File: src/rtl/ser_tx_ce.sv
// Parallel-to-serial transmitter with clock enable: one WIDTH-bit word per valid/ready
// handshake, one bit per enabled clock. Optional even parity bit via SER_TX_PARITY_EN.
module ser_tx_ce #(
  parameter int   WIDTH     = 8,
  parameter logic INIT      = 1'b0,
  parameter int   MSB_FIRST = 1
) (
  input  logic             C,
  input  logic             R,
  input  logic             CE,
  input  logic [WIDTH-1:0] DIN,
  input  logic             DIN_VLD,
  output logic             DIN_RDY,
  output logic             Q,
  output logic             Q_VLD,
  output logic             LAST,
  output logic             BUSY
);

`ifdef SER_TX_PARITY_EN
  localparam int FRAME = WIDTH + 1;
`else
  localparam int FRAME = WIDTH;
`endif
  localparam int CW = $clog2(FRAME + 1);
  localparam logic [CW-1:0] CNT_LAST = CW'(FRAME - 1);
  localparam logic [CW-1:0] CNT_PRE  = CW'(FRAME - 2);

  typedef enum logic {IDLE, SHIFT} state_e;

  // Handshake: a word moves when CE & DIN_VLD & DIN_RDY at a rising edge of C.
  // DIN_RDY depends only on state and R, never on DIN_VLD or DIN.
  state_e           state_q, state_d;
  logic [CW-1:0]    cnt_q, cnt_d;
  logic [WIDTH-1:0] sreg_q, sreg_d;
  logic             q_q, q_d;
  logic             q_vld_q, q_vld_d;
  logic             last_q, last_d;
`ifdef SER_TX_PARITY_EN
  logic             par_q, par_d;
`endif
  logic             end_of_frame;
  logic             accept;

  assign end_of_frame = (state_q == SHIFT) && (cnt_q == CNT_LAST);
  assign DIN_RDY      = !R && ((state_q == IDLE) || end_of_frame);
  assign accept       = CE && DIN_VLD && DIN_RDY;

  always_comb begin
    state_d = state_q;
    cnt_d   = cnt_q;
    sreg_d  = sreg_q;
    q_d     = q_q;
    q_vld_d = q_vld_q;
    last_d  = last_q;
`ifdef SER_TX_PARITY_EN
    par_d   = par_q;
`endif
    if (CE) begin
      if (accept) begin
        // Loading puts the first bit on Q at the same edge.
        state_d = SHIFT;
        cnt_d   = '0;
        sreg_d  = DIN;
        q_d     = (MSB_FIRST != 0) ? DIN[WIDTH-1] : DIN[0];
        q_vld_d = 1'b1;
        last_d  = 1'b0;
`ifdef SER_TX_PARITY_EN
        par_d   = ^DIN;
`endif
      end else if (end_of_frame) begin
        state_d = IDLE;
        cnt_d   = '0;
        q_d     = INIT;
        q_vld_d = 1'b0;
        last_d  = 1'b0;
      end else if (state_q == SHIFT) begin
        cnt_d  = cnt_q + 1'b1;
        last_d = (cnt_q == CNT_PRE);
        if (MSB_FIRST != 0) begin
          sreg_d = {sreg_q[WIDTH-2:0], 1'b0};
          q_d    = sreg_q[WIDTH-2];
        end else begin
          sreg_d = {1'b0, sreg_q[WIDTH-1:1]};
          q_d    = sreg_q[1];
        end
`ifdef SER_TX_PARITY_EN
        if (cnt_q == CW'(WIDTH - 1)) q_d = par_q;
`endif
      end
    end
  end

  always_ff @(posedge C) begin
    if (R) begin
      state_q <= IDLE;
      cnt_q   <= '0;
      sreg_q  <= '0;
      q_q     <= INIT;
      q_vld_q <= 1'b0;
      last_q  <= 1'b0;
`ifdef SER_TX_PARITY_EN
      par_q   <= 1'b0;
`endif
    end else begin
      state_q <= state_d;
      cnt_q   <= cnt_d;
      sreg_q  <= sreg_d;
      q_q     <= q_d;
      q_vld_q <= q_vld_d;
      last_q  <= last_d;
`ifdef SER_TX_PARITY_EN
      par_q   <= par_d;
`endif
    end
  end

  assign Q     = q_q;
  assign Q_VLD = q_vld_q;
  assign LAST  = last_q;
  assign BUSY  = (state_q == SHIFT);

endmodule

File: config.mk
export PLATFORM = asap7
export DESIGN_NAME = ser_tx_ce
export DESIGN_NICKNAME = d
export VERILOG_FILES = /design/src/rtl/ser_tx_ce.sv
export SDC_FILE = /design/constraint.sdc
export NUM_CORES = 1
export LEC_CHECK = 0
export BUFFER_PORTS_ARGS = -buffer_cell BUFx2_ASAP7_75t_R
export CORE_ASPECT_RATIO = 1.2
export CORE_MARGIN = 1.2
export CORE_UTILIZATION = 40
export CORNER = BC
export DETAILED_ROUTE_END_ITERATION = 6
export GPL_TIMING_DRIVEN = 0
export PLACE_DENSITY_LB_ADDON = 0.15
export SETUP_SLACK_MARGIN = 50.0
export SYNTH_ARGS = -nofsm -noshare
export SYNTH_HDL_FRONTEND = slang
export SYNTH_SLANG_ARGS = --single-unit
File: constraint.sdc
# times in ps, capacitances in fF
create_clock -name C -period 340 [get_ports C]
set_clock_uncertainty 10 [all_clocks]
set_input_delay 17 -clock C [delete_from_list [all_inputs] [get_ports C]]
set_output_delay 17 -clock C [all_outputs]
set_load 2 [all_outputs]
==> impl_metrics.json, run 1 <==
{
  "antennaDiodeCount": 0,
  "die_y_um": 8.04,
  "port-buffer-count": 16,
  "cp-end-kind": "output pin",
  "layout_commonest_cell": "BUFx2",
  "total_power_uw": 130,
  "path_class": "reg -> out",
  "p_leak_uw": 0.00819,
  "finalWorstSetupSlack_ps": 156,
  "track_usage_pct": 4.91,
  "vias_per_cell": 5.60,
  "setup_tns_ps": 0,
  "worstReg2RegStart": "cnt_q[1]",
  "postCtsSetupRepairBufs": 0,
  "initial_core_util_pct": 42.3,
  "yosysUniqueCellTypes": 27,
  "die_area_um2": 57.1,
  "cts_buffers": 3,
  "clk_transition_reported_paths_ps": 18,
  "fin_util_pct": 56.9,
  "drive_gt1_share_pct": 49.6,
  "num-fill-cells": 151,
  "grt_pass1_vias": 919,
  "drc": 0,
  "layout_worst_path_cycle_share_pct": 54.2,
  "clock.fmax_mhz": 5430,
  "place.gp.congestion": 0.449,
  "synthCells": 81,
  "yosysWarnings": 1,
  "slowest_delay_ps": 52,
  "cp.depth": 4,
  "grt_max_degree": 11,
  "ios": 17,
  "cp_top_family": "flip-flops",
  "power_density_nw_per_um2": 9120,
  "cts_tree": "done",
  "worstMarginPinSlew_ps": 55.2,
  "ant_nets": 0,
  "wl_per_cell_um": 1.31,
  "core_um2": 25.1,
  "finalSetupViolCount": 0,
  "clkLatencyLatePin_ps": 31,
  "root_buffer": "BUFx2",
  "drt-initial-drc-count": 18,
  "place_ws_ps": 175,
  "clockBufferDepth": 2,
  "syn_area_per_cell_um2": 0.131,
  "outcome": "completed",
  "die_width_um": 7.10,
  "grt_pass1_wl_um": 366,
  "first_pass_iters": 2,
  "cpMaxStageDelayCell": "DFFHQNx1",
  "cts_max_level": 1,
  "fin_crit_ps": 184,
  "synth_nets": 93,
  "clock-sinks": 14,
  "ir_worst_vdd_v": 0.00312,
  "layout.nets": 129,
  "cp-endpoint": "DIN_RDY",
  "seq_area_frac_synth_pct": 38.5,
  "reg2regPathDepth": 5,
  "hold_class": "in -> reg",
  "critPathRequiredTime_ps": 313,
  "synth_area_um2": 10.6,
  "routed_wl_um": 203,
  "reg2reg_to": "sreg_q[6]",
  "rows": 20,
  "holdWs_ps": 2.79,
  "synth_seq_cells": 14,
  "cts_resized": 0,
  "finalMaxSlewViolations": 0,
  "areaGrowthSynthToFinish_pct": 34.3,
  "cp_max_fo": 7,
  "cp-start-kind": "flip-flop",
  "arrival_ps": 157,
  "reg2reg_slack_ps": 179,
  "slew_headroom_pct": 82.7,
  "dr_total_vias": 868,
  "cp_num_buf_inv": 1,
  "grt_overflow": 0,
  "crit_chain": "NOR2x2 > AO31x2 > AND2x2 > BUFx2",
  "hold_violations": 0,
  "startpoint": "cnt_q[1]",
  "final_cell_mix": "BUFx2 (35), DFFHQNx1 (14), INVx1 (11)",
  "rsz0062_at_grt": "no",
  "cap_violations": 0,
  "dpl.hpwl_um": 153
}
## per-stage QoR
stage	cell area (um^2)	cells
after CTS	14.3	155
after floorplan	10.6	81
after global placement	12.9	137
after detailed placement	12.9	137
final	14.3	155
after global routing	14.3	155
## what timing repair did
| item | 4_1_cts | 5_1_grt |
|---|---|---|
| endpoints found under the setup margin | 0 | 0 |
| hold buffers | 15 | 0 |
| endpoints found under the hold margin | 8 | 0 |
## routing by layer
layer / routed length (um) / GRT usage, % / up-vias
M1: - / - / 355
M2: 71 / 9.13 / 454
M3: 103 / 9.99 / 46
M4: 15 / 1.69 / 13
M5: 14 / 3.19 / 0
M6: 0 / 0 / 0
M7: 0 / 0 / -
## synth_stat cells, drive strengths merged
| library cell | instances | area [um^2] |
|---|---|---|
| AND2 | 5 | 0.437 |
| AND3 | 6 | 0.642 |
| AND4 | 1 | 0.117 |
| AO21 | 7 | 0.612 |
| AO31 | 1 | 0.233 |
| AO32 | 6 | 0.700 |
| AOI21 | 1 | 0.117 |
| AOI211 | 1 | 0.175 |
| AOI221 | 1 | 0.204 |
| BUF | 3 | 0.365 |
| DFFHQN | 14 | 4.08 |
| INV | 14 | 0.671 |
| NAND2 | 3 | 0.262 |
| NOR2 | 1 | 0.146 |
| OA21 | 2 | 0.204 |
| OA211 | 2 | 0.233 |
| OA31 | 1 | 0.219 |
| OAI21 | 1 | 0.117 |
| OR2 | 1 | 0.0875 |
| OR3 | 7 | 0.612 |
| OR4 | 2 | 0.219 |
| XOR2 | 1 | 0.160 |
## worst register-to-register path, stage by stage, from the launching register on
cell	delay, ps
DFFHQNx1	52
NOR2x2	16
AO31x2	25
AOI21x1	15
BUFx6f	17
AO32x1	19
## area by class of cell
class,count,area (um^2),area share (%)
Buffer,3,0.365,2.56
Clock buffer,3,0.219,1.53
Inverter,14,0.671,4.70
Multi-Input combinational cell,50,5.50,38.5
Sequential cell,14,4.08,28.6
Tap cell,40,1.17,8.18
Timing Repair Buffer,31,2.26,15.8
## how the worst min path moves through the flow
| stage | from | to | slack (ps) | depth (start not counted) |
|---|---|---|---|---|
| after floorplan | R | Q | 2 | 1 |
| after global placement | R | Q | 18 | 2 |
| after detailed placement | R | Q | 18 | 2 |
| after CTS | DIN[7] | Q | 2 | 4 |
| after global routing | DIN[7] | Q | 3 | 4 |
| final | DIN[7] | Q | 3 | 4 |
## power breakdown
part           internal, uW  switching (uW)  total, uW
sequential             67.1            2.31       69.4
clock                  12.0            19.6       31.6
combinational          16.3            12.7       29.0
## flip-flops by register name, summed over array words and instances, names as in the netlist
name	count
sreg_q	7
Q	1
LAST	1
cnt_q	4
Q_VLD	1
## logic make-up after synthesis
| group | after synthesis | share of synthesized area [%] |
|---|---|---|
| flip-flops | 14 | 38.5 |
| AND/OR/NAND/NOR | 26 | 23.8 |
| AO/OA/AOI/OAI | 23 | 26.5 |
| XOR/XNOR | 1 | 1.51 |
| buffers and inverters | 17 | 9.75 |
Power figures use the tool's default switching activity.
==> inputs of run 2 (changes only) <==
clock period = 180 ps   (was 340 ps; I/O delays follow)
==> run 2 against run 1 <==
  * Sequential share of layout area shrank 2.2 points
  * Design area increased by 9.1%
  * Total power up 110%
  * Hold slack got worse by 1.5 ps
  * Combinational power grew 120%
  * Highest routed layer unchanged
  * Non-clock buffer count grew 11
  * Clock power rose by 140%
  * Clock-buffer cell count is 1 higher
  * Global-route usage grew 0.49 points
==> impl_metrics.json, run 2 (synthesis gave the netlist of run 1 again) <==
{
  "dr_total_vias": 899,
  "combPwrFrac_pct": 23.9,
  "hold_class": "in -> reg",
  "first_pass_iters": 2,
  "grt_pass1_vias": 959,
  "fin_crit_ps": 162,
  "finalWorstSetupSlack_ps": 17.9,
  "fin_util_pct": 62.0,
  "die_width_um": 7.10,
  "placed_area_um2": 13.0,
  "drt-initial-drc-count": 14,
  "place_ws_ps": 18.0,
  "largest-register": "sreg_q",
  "switching_share_pct": 26.1,
  "total_power_uw": 272,
  "cp-end-kind": "flip-flop",
  "p_switching_uw": 71.0,
  "layout_commonest_cell": "BUFx2",
  "p_leak_uw": 0.00988,
  "reg2regPathDepth": 6,
  "clk_transition_reported_paths_ps": 20,
  "initial_core_util_pct": 42.3,
  "cts_max_level": 1,
  "wl_per_cell_um": 1.41,
  "routed_wl_um": 235,
  "top_regs": "sreg_q: 7 flops, cnt_q: 4 flops",
  "place.gp.congestion": 0.451,
  "num-fill-cells": 144,
  "drive_gt1_share_pct": 55.9,
  "grt_max_degree": 11,
  "p_int_uw": 201,
  "rows": 20,
  "path_class": "reg -> reg",
  "cpMostUsedCell": "BUFx6f",
  "vias_per_cell": 5.38,
  "largest_reg_flops": 7,
  "root_buffer": "BUFx2",
  "dpl.hpwl_um": 147,
  "port-buffer-count": 16,
  "areaGrowthSynthToFinish_pct": 46.6,
  "cp-start-kind": "flip-flop",
  "clkLatencyLatePin_ps": 31,
  "arrival_ps": 176,
  "cts_buffers": 3,
  "finalSetupViolCount": 0,
  "core_um2": 25.1,
  "ir_worst_vdd_v": 0.00580,
  "finalMaxSlewViolations": 0,
  "final_cell_mix": "BUFx2 (34), DFFHQNx1 (12), INVx1 (11)",
  "pwr-share-clk_pct": 28.1,
  "setup_tns_ps": 0,
  "cp_num_buf_inv": 2,
  "critPathRequiredTime_ps": 194,
  "cts_tree": "done",
  "slowest_delay_ps": 50,
  "die_area_um2": 57.1,
  "outcome": "completed",
  "seqCellArea_um2": 4.11,
  "slew_headroom_pct": 82.4,
  "holdPathStages": 4,
  "seq_power_share_pct": 48.0,
  "finalInstanceArea_um2": 15.6,
  "reg2reg_slack_ps": 18,
  "cpMaxStageDelayCell": "DFFHQNx2",
  "reg2reg_to": "sreg_q[5]",
  "clock-sinks": 14,
  "hold_end": "sreg_q[1]",
  "hold_violations": 0,
  "clock.fmax_mhz": 6170,
  "worstMarginPinSlew_ps": 56.4,
  "multi_input_area_um2": 5.50,
  "power_density_nw_per_um2": 17500,
  "ios": 17,
  "cp_max_fo": 10,
  "cap_violations": 0,
  "layout_worst_path_cycle_share_pct": 90.0,
  "cp_top_family": "flip-flops",
  "track_usage_pct": 5.40,
  "crit_chain": "NOR2x2 > AO31x2 > BUFx6f > AOI21x1 > BUFx6f > AO32x1",
  "grt_overflow": 0,
  "antennaDiodeCount": 0,
  "drc": 0,
  "worstReg2RegStart": "cnt_q[2]",
  "grt_pass1_wl_um": 404,
  "clockBufferDepth": 2,
  "layout.nets": 140,
  "ant_nets": 0,
  "hp-start": "DIN[1]",
  "die_y_um": 8.04,
  "rsz0062_at_grt": "yes"
}
[run 2: area by class of cell]
class,count,share of cell area [%]
multi-input combinational,50,35.3
sequential,14,26.4
timing repair buffer,42,21.8
tap,40,7.50
inverter,14,4.31
buffer,3,2.44
clock buffer,4,2.16
[run 2: worst max path at each step]
stage              from   endpoint  slack [ps]  cells after the start
3_3_place_gp   cnt_q[2]  sreg_q[2]          19                      5
5_1_grt        cnt_q[1]  sreg_q[2]          13                      6
3_5_place_dp   cnt_q[2]  sreg_q[2]          18                      5
4_1_cts        cnt_q[1]    DIN_RDY          18                      4
6_report       cnt_q[2]  sreg_q[5]          18                      6
2_1_floorplan  cnt_q[2]  sreg_q[2]          27                      5
[run 2: power by group through the flow]
| stage | Sequential, uW | Clock [uW] | Combinational [uW] |
|---|---|---|---|
| after global routing | 131 | 80.5 | 68.1 |
| final | 130 | 76.2 | 65.0 |
| after global placement | 135 | 0 | 47.5 |
| after detailed placement | 135 | 0 | 47.7 |
| after CTS | 130 | 77.0 | 63.6 |
| after floorplan | 135 | 0 | 35.5 |
[run 2: worst register-to-register path, stage delays in order, from the launching register on]
cell and delay [ps]:
DFFHQNx2 50, NOR2x2 13, AO31x2 18, BUFx6f 14, AOI21x1 12, BUFx6f 17, AO32x1 21
[run 2: stage by stage]
stage	std cells	hold slack [ps]
after floorplan	81	-5.74
after global placement	137	9.86
after detailed placement	137	10.0
after CTS	166	0.695
after global routing	167	1.30
final	167	1.26
[run 2: what timing repair did]
item | CTS | global route
hold buffers | 18 | 0
setup endpoints to repair | 17 | 17
pin swaps | 6 | 2
hold endpoints to repair | 10 | 0
setup buffers | 7 | 1
gates resized for setup | 6 | 1
[run 2: metal layers]
metal  track usage (%)  vias up  wire, um
M4                1.83        8        16
M5                2.03        0        10
M6                   0        0         0
M7                   0        -         0
M3                11.1       40       116
M1                   -      378         -
M2                11.3      473        91
==> inputs of run 3 (changes only) <==
RECOVER_POWER = 50   (was not set)
==> run 3 against run 2 <==
  * Non-clock buffer count did not move
  * Sequential share of layout area grew 0.16 points
  * Final cell count did not move
  * Sequential cell count unchanged
  * Register-to-register slack got worse by 6 ps
  * Global-route usage did not move
  * Maximum frequency is 3.4% lower
  * Critical endpoint unchanged
  * Via count down 1.6%
  * Critical path depth did not move
  * Die area stayed put
==> impl_metrics.json, run 3 (synthesis gave the netlist of run 1 again) <==
{
  "num-fill-cells": 148,
  "place.gp.congestion": 0.451,
  "rsz0062_at_grt": "yes",
  "outcome": "completed",
  "cts_tree": "done",
  "power_density_nw_per_um2": 17500,
  "grt_max_degree": 11,
  "ios": 17,
  "grt_pass1_vias": 959,
  "dpl.hpwl_um": 147,
  "slew_headroom_pct": 81.7,
  "holdWs_ps": 1.25,
  "critPathRequiredTime_ps": 194,
  "final_cell_mix": "BUFx2 (36), DFFHQNx1 (13), INVx1 (12)",
  "rows": 20,
  "worstMarginPinSlew_ps": 58.5,
  "areaGrowthSynthToFinish_pct": 45.2,
  "port-buffer-count": 16,
  "cts_buffers": 3,
  "crit_chain": "NOR2x2 > AO31x2 > BUFx2 > AOI21x1 > BUFx6f > AO32x1",
  "largest-register": "sreg_q",
  "largest_reg_flops": 7,
  "top_regs": "sreg_q: 7 flops, cnt_q: 4 flops",
  "hold_class": "in -> reg",
  "hold_violations": 0,
  "cap_violations": 0,
  "ant_nets": 0,
  "drc": 0,
  "root_buffer": "BUFx2",
  "clock.fmax_mhz": 5960,
  "die_width_um": 7.10,
  "cp-start-kind": "flip-flop",
  "clockBufferDepth": 2,
  "finalMaxSlewViolations": 0,
  "cpMaxStageDelayCell": "DFFHQNx1",
  "layout.nets": 140,
  "slowest_delay_ps": 52,
  "track_usage_pct": 5.40,
  "antennaDiodeCount": 0,
  "cp_num_buf_inv": 2,
  "cts_max_level": 1,
  "wl_per_cell_um": 1.40,
  "first_pass_iters": 2,
  "fin_crit_ps": 168,
  "clk_transition_reported_paths_ps": 20,
  "dr_total_vias": 885,
  "die_y_um": 8.04,
  "layout_commonest_cell": "BUFx2",
  "setup_tns_ps": 0,
  "reg2reg_slack_ps": 12,
  "drt-initial-drc-count": 15,
  "finalWorstSetupSlack_ps": 12.2,
  "die_area_um2": 57.1,
  "finalSetupViolCount": 0,
  "ir_worst_vdd_v": 0.00579,
  "layout_worst_path_cycle_share_pct": 93.2,
  "drive_gt1_share_pct": 53.5,
  "clkLatencyLatePin_ps": 31,
  "grt_overflow": 0,
  "cp_top_family": "flip-flops",
  "core_um2": 25.1,
  "vias_per_cell": 5.30,
  "cp_max_fo": 10,
  "routed_wl_um": 234,
  "p_leak_uw": 0.00959,
  "place_ws_ps": 18.0,
  "path_class": "reg -> reg",
  "grt_pass1_wl_um": 404,
  "initial_core_util_pct": 42.3,
  "clock-sinks": 14,
  "arrival_ps": 182,
  "cp-end-kind": "flip-flop"
}
-- run 3: cell count changes in the layout (fill, tap and decap cells not counted) --
cell	before	now
DFFHQNx1	12	13
INVx3	1	0
BUFx3	9	8
INVx1	11	12
BUFx2	34	36
BUFx6f	5	4
OR4x1	1	2
DFFHQNx2	2	1
OR4x2	1	0
-- run 3: cell type report --
class / count / area [um^2] / share of cell area, %
well taps: 40 / 1.17 / 7.57
multi-input cells: 50 / 5.48 / 35.6
flip-flops and latches: 14 / 4.10 / 26.6
repair buffers: 42 / 3.32 / 21.6
plain buffers: 3 / 0.365 / 2.37
inverters: 14 / 0.642 / 4.16
clock buffers: 4 / 0.335 / 2.18
-- run 3: path summary, 6_finish.rpt --
check / startpoint / to / cells past startpoint
worst max-delay path: cnt_q[1] / sreg_q[5] / 6
worst min-delay path: DIN[1] / sreg_q[1] / 4
worst max register to register: cnt_q[1] / sreg_q[5] / 6
worst min register to register: sreg_q[0] / sreg_q[0] / 2
-- run 3: what timing repair did --
item | CTS | global route
setup buffers | 7 | 1
hold endpoints to repair | 10 | 0
hold buffers | 18 | 0
setup endpoints to repair | 17 | 17
resized for setup | 6 | 1
pin swaps | 6 | 2
-- run 3: layer usage --
metal  vias up  wire, um  GRT usage (%)
M1         378         -              -
M2         461        91           11.3
M3          38       116           11.1
M4           8        16           1.83
M5           0        10           2.03
M6           0         0              0
M7           -         0              0
-- run 3: stage by stage --
step / power [uW] / std cells / utilization, % / area [um^2]
2_1_floorplan: 171 / 81 / - / 10.6
3_3_place_gp: 183 / 137 / 51.7 / 13.0
3_5_place_dp: 183 / 137 / 51.7 / 13.0
4_1_cts: 271 / 166 / 61.5 / 15.4
5_1_grt: 277 / 167 / 61.5 / 15.4
6_report: 270 / 167 / 61.5 / 15.4
-- run 3: worst reg2reg max path, stage delays in order, from the launching register on --
cell and delay (ps):
DFFHQNx1 52, NOR2x2 13, AO31x2 17, BUFx2 18
AOI21x1 13, BUFx6f 17, AO32x1 21
-- run 3: power breakdown --
part / switching [uW] / total [uW] / internal (uW)
sequential: 3.54 / 130 / 127
combinational: 26.5 / 63.3 / 36.8
clock: 40.3 / 76.1 / 35.9
